$ cat config.mk
export PLATFORM = asap7
export DESIGN_NAME = nec_ir_transmitter
export DESIGN_NICKNAME = d
export VERILOG_FILES = /design/src/rtl/nec_ir_pkg.sv /design/src/rtl/ir_tick_gen.sv /design/src/rtl/nec_ir_transmitter.sv
export SDC_FILE = /design/constraint.sdc
export NUM_CORES = 1
export LEC_CHECK = 0
export BUFFER_PORTS_ARGS = -buffer_cell BUFx2_ASAP7_75t_R
export CORE_MARGIN = 0.5
export CORE_UTILIZATION = 40
export CORNER = TC
export CTS_BUF_LIST = BUFx2_ASAP7_75t_R BUFx4_ASAP7_75t_R BUFx8_ASAP7_75t_R
export CTS_CLUSTER_DIAMETER = 50
export CTS_CLUSTER_SIZE = 40
export DETAILED_ROUTE_END_ITERATION = 8
export GPL_TIMING_DRIVEN = 0
export SYNTH_ARGS = -nofsm -noshare
export SYNTH_HDL_FRONTEND = slang
export SYNTH_SLANG_ARGS = --single-unit
export TNS_END_PERCENT = 20
$ cat constraint.sdc
# times in ps, capacitances in fF
create_clock -name clk -period 495 [get_ports clk]
set_input_delay 49.5 -clock clk [delete_from_list [all_inputs] [get_ports clk]]
set_output_delay 49.5 -clock clk [all_outputs]
set_load 5 [all_outputs]
$ cat src/rtl/nec_ir_pkg.sv
// Shared NEC IR definitions: frame timing, transmitter states and the remote's key scan codes.
// Scan codes are stored bit-reversed, the way the MSB-first receiver shift register sees them.
package nec_ir_pkg;

   localparam int NEC_TICK_CYCLES        = 1750;
   localparam int NEC_LEADER_MARK_TICKS  = 257;
   localparam int NEC_LEADER_SPACE_TICKS = 128;
   localparam int NEC_BIT_MARK_TICKS     = 16;
   localparam int NEC_ZERO_SPACE_TICKS   = 16;
   localparam int NEC_ONE_SPACE_TICKS    = 48;
   localparam int NEC_GAP_TICKS          = 1143;
   localparam int NEC_CARRIER_HALF       = 658;

   typedef enum logic [2:0] {
      TX_IDLE,
      TX_LEADER_MARK,
      TX_LEADER_SPACE,
      TX_BIT_MARK,
      TX_BIT_SPACE,
      TX_STOP_MARK,
      TX_GAP
   } tx_state_t;

   localparam logic [7:0] N0         = 8'h68;
   localparam logic [7:0] N1         = 8'h30;
   localparam logic [7:0] N2         = 8'h18;
   localparam logic [7:0] N3         = 8'h7A;
   localparam logic [7:0] N4         = 8'h10;
   localparam logic [7:0] N5         = 8'h38;
   localparam logic [7:0] N6         = 8'h5A;
   localparam logic [7:0] N7         = 8'h42;
   localparam logic [7:0] N8         = 8'h4A;
   localparam logic [7:0] N9         = 8'h52;
   localparam logic [7:0] CHANNEL_DN = 8'hA2;
   localparam logic [7:0] CHANNEL    = 8'h62;
   localparam logic [7:0] CHANNEL_UP = 8'hE2;
   localparam logic [7:0] PLAY       = 8'hC2;
   localparam logic [7:0] EQ         = 8'h90;

   function automatic logic [31:0] nec_frame(input logic [7:0] a, input logic [7:0] c);
      return {a, ~a, c, ~c};
   endfunction

endpackage

$ cat src/rtl/ir_tick_gen.sv
// Prescaler plus tick counter: phaseDone is high in the last clk cycle of a target-tick phase.
// Both counters restart after phaseDone, so consecutive phases never accumulate drift.
module ir_tick_gen #(
   parameter int TICK_CYCLES = 1750
) (
   input  logic        clk,
   input  logic        rst,
   input  logic        clear,
   input  logic [10:0] target,
   output logic        phaseDone
);

   localparam int PW = (TICK_CYCLES > 1) ? $clog2(TICK_CYCLES) : 1;

   logic [PW-1:0] pre;
   logic [10:0]   phase;
   logic          tick;

   assign tick      = (pre == PW'(TICK_CYCLES - 1));
   assign phaseDone = tick && (phase == target - 11'd1);

   always_ff @(posedge clk) begin
      if (rst || clear || phaseDone) begin
         pre   <= '0;
         phase <= '0;
      end else if (tick) begin
         pre   <= '0;
         phase <= phase + 11'd1;
      end else begin
         pre   <= pre + PW'(1);
      end
   end

endmodule

$ cat src/rtl/nec_ir_transmitter.sv
// NEC IR frame transmitter: leader, 32 data bits MSB first and a stop mark, followed by an idle gap.
// irOut is the envelope for loopback; irCarrier is the same envelope gated by a ~38 kHz square wave.
module nec_ir_transmitter
   import nec_ir_pkg::*;
#(
   parameter int TICK_CYCLES        = NEC_TICK_CYCLES,
   parameter int LEADER_MARK_TICKS  = NEC_LEADER_MARK_TICKS,
   parameter int LEADER_SPACE_TICKS = NEC_LEADER_SPACE_TICKS,
   parameter int BIT_MARK_TICKS     = NEC_BIT_MARK_TICKS,
   parameter int ZERO_SPACE_TICKS   = NEC_ZERO_SPACE_TICKS,
   parameter int ONE_SPACE_TICKS    = NEC_ONE_SPACE_TICKS,
   parameter int GAP_TICKS          = NEC_GAP_TICKS,
   parameter int CARRIER_HALF       = NEC_CARRIER_HALF
) (
   input  logic       clk,
   input  logic       rst,
   input  logic       start,
   input  logic [7:0] addr,
   input  logic [7:0] cmd,
   output logic       busy,
   output logic       done,
   output logic       irOut,
   output logic       irCarrier
);

   localparam int CW = (CARRIER_HALF > 1) ? $clog2(CARRIER_HALF) : 1;

   tx_state_t     state;
   logic [31:0]   shreg;
   logic [5:0]    bitCount;
   logic [10:0]   target;
   logic          phaseDone;
   logic          tickClear;
   logic          markEntry;
   logic          markExit;
   logic          carrier;
   logic [CW-1:0] carCnt;
   logic          carWrap;

   always_comb begin
      target = 11'd1;
      case (state)
         TX_LEADER_MARK:  target = 11'(LEADER_MARK_TICKS);
         TX_LEADER_SPACE: target = 11'(LEADER_SPACE_TICKS);
         TX_BIT_MARK:     target = 11'(BIT_MARK_TICKS);
         TX_BIT_SPACE:    target = shreg[31] ? 11'(ONE_SPACE_TICKS) : 11'(ZERO_SPACE_TICKS);
         TX_STOP_MARK:    target = 11'(BIT_MARK_TICKS);
         TX_GAP:          target = 11'(GAP_TICKS);
         default:         target = 11'd1;
      endcase
   end

   // Counters sit at zero while idle, so the leader starts timing from the acceptance edge.
   assign tickClear = (state == TX_IDLE);

   ir_tick_gen #(
      .TICK_CYCLES (TICK_CYCLES)
   ) u_tick (
      .clk       (clk),
      .rst       (rst),
      .clear     (tickClear),
      .target    (target),
      .phaseDone (phaseDone)
   );

   assign markEntry = ((state == TX_IDLE) && start) ||
                      (phaseDone && ((state == TX_LEADER_SPACE) || (state == TX_BIT_SPACE)));
   assign markExit  = phaseDone && ((state == TX_LEADER_MARK) || (state == TX_BIT_MARK) ||
                                    (state == TX_STOP_MARK));

   always_ff @(posedge clk) begin
      if (rst) begin
         state    <= TX_IDLE;
         shreg    <= '0;
         bitCount <= '0;
         busy     <= 1'b0;
         done     <= 1'b0;
         irOut    <= 1'b0;
      end else begin
         done <= 1'b0;
         case (state)
            TX_IDLE: if (start) begin
               shreg <= {addr, ~addr, cmd, ~cmd};
               state <= TX_LEADER_MARK;
               busy  <= 1'b1;
               irOut <= 1'b1;
            end
            TX_LEADER_MARK: if (phaseDone) begin
               state <= TX_LEADER_SPACE;
               irOut <= 1'b0;
            end
            TX_LEADER_SPACE: if (phaseDone) begin
               state    <= TX_BIT_MARK;
               bitCount <= '0;
               irOut    <= 1'b1;
            end
            TX_BIT_MARK: if (phaseDone) begin
               state <= TX_BIT_SPACE;
               irOut <= 1'b0;
            end
            TX_BIT_SPACE: if (phaseDone) begin
               shreg    <= {shreg[30:0], 1'b0};
               bitCount <= bitCount + 6'd1;
               state    <= (bitCount == 6'd31) ? TX_STOP_MARK : TX_BIT_MARK;
               irOut    <= 1'b1;
            end
            TX_STOP_MARK: if (phaseDone) begin
               state <= TX_GAP;
               irOut <= 1'b0;
            end
            TX_GAP: if (phaseDone) begin
               state <= TX_IDLE;
               busy  <= 1'b0;
               done  <= 1'b1;
            end
            default: begin
               state <= TX_IDLE;
               busy  <= 1'b0;
               irOut <= 1'b0;
            end
         endcase
      end
   end

   assign carWrap = (carCnt == CW'(CARRIER_HALF - 1));

   // Carrier restarts high on each mark entry so every burst begins with a full half-period.
   always_ff @(posedge clk) begin
      if (rst || markEntry) begin
         carCnt  <= '0;
         carrier <= 1'b1;
      end else if (carWrap) begin
         carCnt  <= '0;
         carrier <= ~carrier;
      end else begin
         carCnt  <= carCnt + CW'(1);
      end

      if (rst) begin
         irCarrier <= 1'b0;
      end else if (markEntry) begin
         irCarrier <= 1'b1;
      end else if (markExit || !irOut) begin
         irCarrier <= 1'b0;
      end else begin
         irCarrier <= carWrap ? ~carrier : carrier;
      end
   end

endmodule

==> results.md, run 1 <==
* Nets at between 400 and 500
* DR iter-0 viols at between 70 and 80
* Dpl hpwl at 699 um
* Post-cts sizing count at 0
* Setup violations, final at 0
* CTS root buf: BUFx4
* # diodes at 0
* CTS Buffer Depth at 2
* Post-route cell area at around 63 sq um
* Synth cell types at 34
* Placed cell count at 545
* Buf/Inv on CP at 4
* Critical Path RT at between 500 and 600 ps
* DRT Pass-1 Iters at 3
* Peak VDD IR at roughly 1.9 mV
* Mean Syn Cell Area at between 0.1 and 0.15 sq um
* Wire per inst at 1.78 um
* ANT nets after route at 0
* Area delta synth->final at 9.56%
* Gr usage total at 0.0788
* Worst Clk Skew at between 3 and 4 ps
* Cell Area, Placed at 61.5 sq um
* Critical path's slowest cell: DFFHQNx1
* FMAX at ~2.6 GHz
* Gpl congestion at approximately 0.53
* CP peak stage delay at around 70 ps
* Vias per cell at 6.92
* Num CTS Buffers at 9
* CTS tree: built
* Power per Cell Area at approximately 8000 mW/mm^2
* R2R setup slack at roughly 120 ps
* Final non-filler cell total at 558
* DRC at 0
* Number of port buffers at 21
* Worst Hold Class: in -> reg
* Cell count after synthesis at between 400 and 500
* Critical path endpoint category: flop
* Yosys reg bits at 78
* Number of max-cap violations at 0
* Worst setup path category: reg -> reg
* Die area at approximately 170 sq um
* Crit. path cell count at 10
* Cell mode on critical path: BUFx6f
* Core area at 142 sq um
* GRT overflow at 0
* Clock latency at the later pin of the worst-skew pair at roughly 65 ps
* Row count at 44
* Pin slew with the least headroom to its limit at around 63 ps
* Share of layout cells above drive strength 1 at 0.370
* Tmin final at roughly 380 ps
* Top delay family on crit path: simple AND/OR/NAND/NOR gates
* Setup crit start kind: flop
* Die Wd at 13.0 um
* Relative slew slack at 0.803
* Syn nets at about 460
* Reg clk slew, reported paths at around 22 ps
* Fin crit share at 0.767
* H-tree Lvls at 3
* Leakage power at between 50 and 60 nW
* Post-CTS Setup Bufs at 0
* CP Max Fanout at 10
* CP cell instances: INVx2 > OR4x1 > OR5x1 > BUFx6f > OR4x1 > BUFx6f > OAI21x1 > BUFx6f > OA211x2 > OA21x2
* Mapped cell area at between 50 and 60 sq um
* Worst Hold Path Cells at 2
* RSZ-0062 raised after global routing: false
* Largest net degree at the start of global routing at 12
* I/O pin cnt at 23
* Status: finished clean
* Register area share after synthesis at 0.397
* Die H at 13.0 um
* Number of global-route vias before repair at 3,704
* Routed wire length at roughly 1000 um
* R2R depth at 10
* Clock Sink Count at 78
* Fin. max-slew vios at 0
* Setup_tns at 0 ps
* Initial Util at 0.405
* First-pass GRT wire length at around 1.7 mm
* WP data arrival at ~430 ps
* Vias at between 3,000 and 4,000
* Final hold violation count at 0
* Yosys warns at 1
* CTS Hold Buffers Added at 0
stage by stage:
stage	hold slack [ps]	setup WS (ps)	total power, mW	utilization
6_report	21.8	115	0.503	0.443
5_1_grt	16.9	106	0.520	0.443
4_1_cts	20.3	115	0.506	0.443
3_5_place_dp	56.8	113	0.404	0.433
3_3_place_gp	57.1	114	0.404	0.433
2_1_floorplan	55.4	137	0.382	-
area by class of cell:
type | instances | area, sq um
fillers | 722 | 78.9
multi-input cells | 285 | 30.2
flip-flops and latches | 78 | 22.7
well taps | 88 | 2.57
plain buffers | 28 | 2.46
inverters | 45 | 2.00
repair buffers | 21 | 1.53
clock buffers | 11 | 1.27
clock inverters | 2 | 0.117
layout by cell type, fill, tap and decap left out, types with 6 or more instances in the layout:
cell type and instances:
OR4x1 8, NOR2x1 18, AND2x2 25, BUFx3 6, OR3x1 18, OA21x2 23, AOI211x1 17, DFFHQNx1 78
INVx1 43, AO21x1 8, XOR2x2 7, AND4x1 9, BUFx4 9, AND3x1 29, OA211x2 34, NAND2x1 43
OR2x2 12, BUFx2 38, OAI21x1 8
cells by family after synthesis:
kind of cell | synth area share
AND/OR/NAND/NOR | 0.266
AO/OA/AOI/OAI | 0.229
flip-flops | 0.397
buffers and inverters | 0.0778
XOR/XNOR | 0.0308
routing by layer:
layer  up-vias  track usage  routed length, um
M7           -            0                  0
M6           0            0                  0
M1        1575            -                  -
M5           0       0.0169                 15
M3         128        0.157                493
M2        2131        0.177                429
M4          26       0.0316                 56
registers in the layout, summed over array words and instances (netlist names):
| name | flops |
|---|---|
| irOut | 1 |
| u_tick.pre | 11 |
| carCnt | 10 |
| irCarrier | 1 |
| state | 3 |
| shreg | 32 |
| bitCount | 6 |
| u_tick.phase | 11 |
| busy | 1 |
| done | 1 |
| carrier | 1 |
power by group:
group	internal [mW]	switching (mW)
registers	0.224	0.0132
clock network	0.0472	0.0594
logic	0.0754	0.0843
cells in the mapped netlist:
master     n  area share
NOR2x1    18       0.027
NAND2x1   43       0.066
OR3x1     18       0.027
OR4x2      1      0.0020
AND2x2    25       0.038
AOI21x1    3      0.0061
AOI211x1  17       0.052
OR2x2     12       0.018
BUFx2     17       0.022
XOR2x2     7       0.020
BUFx4f     1      0.0020
AO32x1     4      0.0081
AO33x2     1      0.0025
AND4x1     9       0.016
OR4x1      8       0.014
XNOR2x2    4       0.011
DFFHQNx1  78        0.40
AO21x1     8       0.012
BUFx3      6      0.0092
AND3x1    29       0.044
OA31x2     2      0.0076
OA22x2     1      0.0025
AND5x1     2      0.0041
AOI22x1    1      0.0025
OA211x2   34       0.069
AO221x1    2      0.0051
NAND3x1    1      0.0028
OAI21x1    8       0.016
AOI221x1   1      0.0036
INVx1     43       0.033
OR5x1      3      0.0061
INVx2      2      0.0020
BUFx6f     4       0.010
OA21x2    23       0.041
final timing paths:
check	from	end
setup / recovery	u_tick.pre[1]	shreg[3]
hold / removal	start	shreg[0]
setup reg to reg	u_tick.pre[1]	shreg[3]
hold reg to reg	shreg[10]	shreg[10]
Power figures use the tool's default switching activity.
==> inputs of run 2 (changes only) <==
==> constraint.sdc (replaced) <==
# times in ps, capacitances in fF
create_clock -name clk -period 358 [get_ports clk]
set_input_delay 35.8 -clock clk [delete_from_list [all_inputs] [get_ports clk]]
set_output_delay 35.8 -clock clk [all_outputs]
set_load 5 [all_outputs]
==> results.md, run 2 (same netlist as run 1, synthesis figures left out) <==
* Peak VDD IR at 2.65 mV (was 1.92 mV)
* Relative slew slack at 0.801 (was 0.803)
* Vias at 3,947 (was 3,860)
* Worst Hold Path Cells at 2 (unchanged)
* Gpl congestion at 0.532 (unchanged)
* Clock Sink Count at 78 (unchanged)
* Core area at 142 sq um (unchanged)
* Die area at 168 sq um (unchanged)
* CTS Buffer Depth at 2 (unchanged)
* GRT overflow at 0 (unchanged)
* Critical path endpoint category: flop (unchanged)
* Clock latency at the later pin of the worst-skew pair at 65 ps (about the same)
* Biggest registers after layout: shreg: 32 flops, u_tick.phase: 11 flops, u_tick.pre: 11 flops (unchanged)
* Reg clk slew, reported paths at 22 ps (about the same)
* Worst Clk Skew at 4.02 ps (was 3.94 ps)
* Leakage power at 58.3 nW (was 54.8 nW)
* Final hold violation count at 0 (unchanged)
* RSZ-0062 raised after global routing: true (was false)
* P_sw at 0.221 mW (was 0.157 mW)
* Nets at 504 (was 487)
* Routed wire length at 1.03 mm (was 995 um)
* Die Wd at 13.0 um (unchanged)
* Internal power at 0.488 mW (was 0.346 mW)
* Commonest non-fill, non-tap cell in the layout: DFFHQNx1 (unchanged)
* Worst Hold Class: in -> reg (unchanged)
* ANT nets after route at 0 (unchanged)
* Most frequent cells in the layout: DFFHQNx1 (78), INVx1 (43), NAND2x1 (43) (unchanged)
* Status: finished clean (unchanged)
* I/O pin cnt at 23 (unchanged)
* WL M4 at 63 um (was 56 um)
* Post-layout power at 0.709 mW (was 0.503 mW)
* Fin. max-slew vios at 0 (unchanged)
* # fillers at 726 (was 722)
* Initial Util at 0.405 (unchanged)
* Largest net degree at the start of global routing at 12 (unchanged)
* Number of max-cap violations at 0 (unchanged)
* Number of global-route vias before repair at 3,770 (was 3,704)
* DR iter-0 viols at 85 (was 73)
* Die H at 13.0 um (unchanged)
* Share of layout cells above drive strength 1 at 0.394 (was 0.370)
* H-tree Lvls at 3 (unchanged)
* Critical Path RT at 411 ps (was 547 ps)
* Reg power frac at 0.460 (was 0.471)
* R2R depth at 9 (was 10)
* Tmin final at 348 ps (was 380 ps)
* Gr usage total at 0.0804 (was 0.0788)
* Setup violations, final at 0 (unchanged)
* Clock Power Share at 0.208 (was 0.212)
* First-pass GRT wire length at 1.69 mm (was 1.66 mm)
* Vias per cell at 6.86 (was 6.92)
* WP data arrival at 401 ps (was 432 ps)
* Power per Cell Area at 11,000 mW/mm^2 (was 8000 mW/mm^2)
* Num CTS Buffers at 9 (unchanged)
* Number of port buffers at 21 (unchanged)
* M3 WL at 510 um (was 493 um)
* CTS tree: built (unchanged)
* Post-route cell area at 64.5 sq um (was 62.8 sq um)
* Cell Area, Placed at 61.5 sq um (unchanged)
* CP peak stage delay at 58 ps (was 70 ps)
* Comb power frac at 0.332 (was 0.317)
* # diodes at 0 (unchanged)
* Dpl hpwl at 699 um (unchanged)
* Row count at 44 (unchanged)
* Worst setup path category: reg -> reg (unchanged)
* CP cell instances: INVx1 > OR4x1 > OR5x1 > OR4x1 > BUFx6f > OAI21x1 > BUFx6f > OA211x2 > OA21x2 (was INVx2 > OR4x1 > OR5x1 > BUFx6f > OR4x1 > BUFx6f > OAI21x1 > BUFx6f > OA211x2 > OA21x2)
* Fin crit share at 0.972 (was 0.767)
* Pin slew with the least headroom to its limit at 63.7 ps (was 63.2 ps)
* Top routing layer used: M5 (unchanged)
* Routed length on M2 at 436 um (was 429 um)
* Critical path's slowest cell: DFFHQNx1 (unchanged)
* Wire per inst at 1.78 um (about the same)
* CTS Hold Buffers Added at 0 (unchanged)
* Area delta synth->final at 12.5% (was 9.56%)
* Switching share of total power at 0.311 (was 0.312)
* Max reg flops at 32 (unchanged)
* CP Max Fanout at 10 (unchanged)
* Largest Register: shreg (unchanged)
* Setup crit start kind: flop (unchanged)
* FMAX at 2.87 GHz (was 2.63 GHz)
* CTS root buf: BUFx4 (unchanged)
* DRT Pass-1 Iters at 4 (was 3)
* DRC at 0 (unchanged)
run 2: layout make-up:
| type | count | area, sq um | share of cell area |
|---|---|---|---|
| Sequential cell | 78 | 22.7 | 0.353 |
| Clock inverter | 2 | 0.117 | 0.00181 |
| Buffer | 27 | 2.48 | 0.0384 |
| Clock buffer | 11 | 1.27 | 0.0197 |
| Tap cell | 88 | 2.57 | 0.0398 |
| Multi-Input combinational cell | 285 | 30.2 | 0.468 |
| Inverter | 45 | 2.01 | 0.0312 |
| Timing Repair Buffer | 39 | 3.11 | 0.0481 |
run 2: repair_timing:
item	CTS	global route
pin swaps	7	4
resized for setup	2	8
gates cloned	1	1
setup buffers	10	6
endpoints found under the hold margin	0	0
endpoints found under the setup margin	47	49
run 2: critical path: cells and delay by family, from the launching register on:
kind | cells | cell delay, ps
buffers and inverters | 3 | 63
DFF | 1 | 58
AOI/OAI and AO/OA | 3 | 80
and+or+nand+nor | 3 | 132
run 2: power by group through the flow:
stage          registers, mW  logic [mW]  clock network (mW)
3_5_place_dp           0.339       0.220                   0
2_1_floorplan          0.336       0.192                   0
5_1_grt                0.327       0.247               0.158
6_report               0.326       0.235               0.148
3_3_place_gp           0.339       0.219                   0
4_1_cts                0.325       0.229               0.151
run 2: path summary, 6_finish.rpt:
kind	from	to	slack [ps]
worst min-delay path	start	shreg[0]	8
worst max register to register	u_tick.pre[5]	shreg[20]	10
worst max-delay path	u_tick.pre[5]	shreg[20]	10
worst min register to register	shreg[9]	shreg[9]	57
run 2: metal layers:
metal / vias to the layer above / GRT usage
M5: 0 / 0.0169
M7: - / 0
M4: 28 / 0.0316
M1: 1609 / -
M2: 2173 / 0.181
M6: 0 / 0
M3: 137 / 0.161
run 2: metrics by stage:
stage | hold WS, ps | setup slack [ps] | TNS [ps] | util | instances
after floorplan | 49.8 | 0.452 | 0 | - | 436
final | 8.46 | 10.0 | 0 | 0.455 | 575
after CTS | 6.63 | -3.26 | -26.7 | 0.450 | 569
after detailed placement | 56.8 | -24.2 | -411 | 0.433 | 545
after global routing | 3.16 | -2.63 | -13.9 | 0.455 | 575
after global placement | 57.1 | -22.8 | -378 | 0.433 | 545
==> inputs of run 3 (changes only) <==
--- a/config.mk
+++ b/config.mk
@@ -6,6 +6,7 @@
 export NUM_CORES = 1
 export LEC_CHECK = 0
 export BUFFER_PORTS_ARGS = -buffer_cell BUFx2_ASAP7_75t_R
+export CORE_ASPECT_RATIO = 0.7
 export CORE_MARGIN = 0.5
 export CORE_UTILIZATION = 40
 export CORNER = TC
@@ -14,6 +15,7 @@
 export CTS_CLUSTER_SIZE = 40
 export DETAILED_ROUTE_END_ITERATION = 8
 export GPL_TIMING_DRIVEN = 0
+export SKIP_CTS_REPAIR_TIMING = 1
 export SYNTH_ARGS = -nofsm -noshare
 export SYNTH_HDL_FRONTEND = slang
 export SYNTH_SLANG_ARGS = --single-unit
==> results.md, run 3 (same netlist as run 1, synthesis figures left out) <==
* DR iter-0 viols at 83 (was 85)
* WP data arrival at 431 ps (was 401 ps)
* R2R setup slack at -23 ps (was 10 ps)
* Setup crit start kind: flop (unchanged)
* Initial Util at 0.414 (was 0.405)
* M2 usage at 0.224 (was 0.181)
* Setup ws final at -22.7 ps (was 10.0 ps)
* FMAX at 2.63 GHz (was 2.87 GHz)
* # diodes at 0 (unchanged)
* Setup_tns at -561 ps (was 0 ps)
* Area delta synth->final at 10.4% (was 12.5%)
* Die Wd at 15.3 um (was 13.0 um)
* Largest Register: shreg (unchanged)
* Pin slew with the least headroom to its limit at 63.0 ps (was 63.7 ps)
* First-pass GRT wire length at 1.72 mm (was 1.69 mm)
* Number of max-cap violations at 0 (unchanged)
* CP peak stage delay at 68 ps (was 58 ps)
* H-tree Lvls at 3 (unchanged)
* Reg2reg start: u_tick.pre[1] (was u_tick.pre[5])
* Core area at 139 sq um (was 142 sq um)
* Row count at 36 (was 44)
* Cell mode on critical path: BUFx6f
* Commonest non-fill, non-tap cell in the layout: DFFHQNx1 (unchanged)
* Failing checks: negative setup slack
* Post-layout power at 0.708 mW (was 0.709 mW)
* CTS Buffer Depth at 2 (unchanged)
* Cell Area, Placed at 61.0 sq um (was 61.5 sq um)
* # fillers at 698 (was 726)
* Clock latency at the later pin of the worst-skew pair at 64 ps (was 65 ps)
* Worst setup path category: reg -> reg (unchanged)
* M3 WL at 409 um (was 510 um)
* GRT overflow at 0 (unchanged)
* Max reg flops at 32 (unchanged)
* Buf/Inv on CP at 4 (was 3)
* Leakage power at 56.9 nW (was 58.3 nW)
* Num CTS Buffers at 9 (unchanged)
* Final non-filler cell total at 550 (was 575)
* I/O pin cnt at 23 (unchanged)
* Critical path endpoint category: flop (unchanged)
* Share of layout cells above drive strength 1 at 0.387 (was 0.394)
* Wire per inst at 1.89 um (was 1.78 um)
* Nets at 493 (was 504)
* Min-Delay Startpoint: cmd[0] (was start)
* Pre-CTS setup slack at -23.6 ps (was -24.2 ps)
* Utilization after layout at 0.457 (was 0.455)
* Top delay family on crit path: simple AND/OR/NAND/NOR gates (unchanged)
* Worst Clk Skew at 5.17 ps (was 4.02 ps)
* Tmin final at 381 ps (was 348 ps)
* Hold Path End: shreg[0] (unchanged)
* Reg clk slew, reported paths at 25 ps (was 22 ps)
* Critical Path RT at 408 ps (was 411 ps)
* Die H at 11.0 um (was 13.0 um)
* Setup violations, final at 38 (was 0)
* Vias per cell at 7.01 (was 6.86)
* DRC at 0 (unchanged)
* Reg-to-reg endpoint: irCarrier (was shreg[20])
* Routed wire length at 1.04 mm (was 1.03 mm)
* Worst Hold Path Cells at 3 (was 2)
* Clock Sink Count at 78 (unchanged)
* Power per Cell Area at 11,200 mW/mm^2 (was 11,000 mW/mm^2)
* Number of global-route vias before repair at 3,580 (was 3,770)
* DRT Pass-1 Iters at 3 (was 4)
* CTS root buf: BUFx4 (unchanged)
* Placed cell count at 529 (was 545)
* CP Max Fanout at 8 (was 10)
* Number of port buffers at 21 (unchanged)
* Status: complete, but fails checks (was finished clean)
* Fin crit share at 1.06 (was 0.972)
* Gpl congestion at 0.539 (was 0.532)
* R2R depth at 10 (was 9)
* Global routing usage on M3 at 0.125 (was 0.161)
* Worst hold slack at 10.4 ps (was 8.46 ps)
* GRT busiest layer: M2 (unchanged)
* Most frequent cells in the layout: DFFHQNx1 (78), NAND2x1 (43), INVx1 (42) (was DFFHQNx1 (78), INVx1 (43), NAND2x1 (43))
* Grt M4 use at 0.0268 (was 0.0316)
* Critical path's slowest cell: DFFHQNx1 (unchanged)
* Fin. max-slew vios at 0 (unchanged)
* Biggest registers after layout: shreg: 32 flops, u_tick.phase: 11 flops, u_tick.pre: 11 flops (unchanged)
* Relative slew slack at 0.803 (was 0.801)
* WL M4 at 92 um (was 63 um)
* RSZ-0062 raised after global routing: true (unchanged)
* ANT nets after route at 0 (unchanged)
* Routed length on M2 at 518 um (was 436 um)
* Dpl hpwl at 736 um (was 699 um)
* Gr usage total at 0.0796 (was 0.0804)
* Vias at 3,855 (was 3,947)
* CP cell instances: INVx2 > OR4x1 > OR5x1 > BUFx6f > OR4x1 > BUFx6f > BUFx6f > OA31x2 > OR3x1 > AOI22x1 (was INVx1 > OR4x1 > OR5x1 > OR4x1 > BUFx6f > OAI21x1 > BUFx6f > OA211x2 > OA21x2)
* Final hold violation count at 0 (unchanged)
* CTS tree: built (unchanged)
* Post-route cell area at 63.4 sq um (was 64.5 sq um)
* Largest net degree at the start of global routing at 13 (was 12)
* Worst Hold Class: in -> reg (unchanged)
* Peak VDD IR at 3.40 mV (was 2.65 mV)
* Die area at 169 sq um (was 168 sq um)
run 3: where the power goes:
| part | leakage, nW | internal, mW | switching [mW] |
|---|---|---|---|
| Clock | 1.66 | 0.0614 | 0.0876 |
| Combinational | 37.9 | 0.111 | 0.121 |
| Sequential | 17.3 | 0.309 | 0.0187 |
| Total | 56.9 | 0.481 | 0.227 |
run 3: tightest hold or removal path, stage by stage:
cell and delay, ps:
BUFx2 17, NOR2x1 11, AO33x2 24
run 3: layer usage:
layer,vias up,part of all wire
M1,1589,-
M2,2086,0.50
M3,155,0.39
M4,25,0.089
M5,0,0.017
M6,0,0
M7,-,0
run 3: cell type report:
type,instances,area [sq um],area share
flip-flops and latches,78,22.7,0.359
clock buffers,11,1.17,0.0184
repair buffers,27,2.11,0.0334
inverters,45,2.01,0.0318
plain buffers,28,2.65,0.0419
multi-input cells,285,30.3,0.478
clock inverters,4,0.277,0.00437
well taps,72,2.10,0.0331
run 3: worst max path at each step:
stage                     cells after the start           from         to
after floorplan                              10  u_tick.pre[1]   shreg[1]
after global placement                       10  u_tick.pre[1]   shreg[3]
after detailed placement                     10  u_tick.pre[1]   shreg[6]
after CTS                                    10  u_tick.pre[1]  shreg[20]
after global routing                         10  u_tick.pre[1]  shreg[20]
final                                        10  u_tick.pre[1]  irCarrier
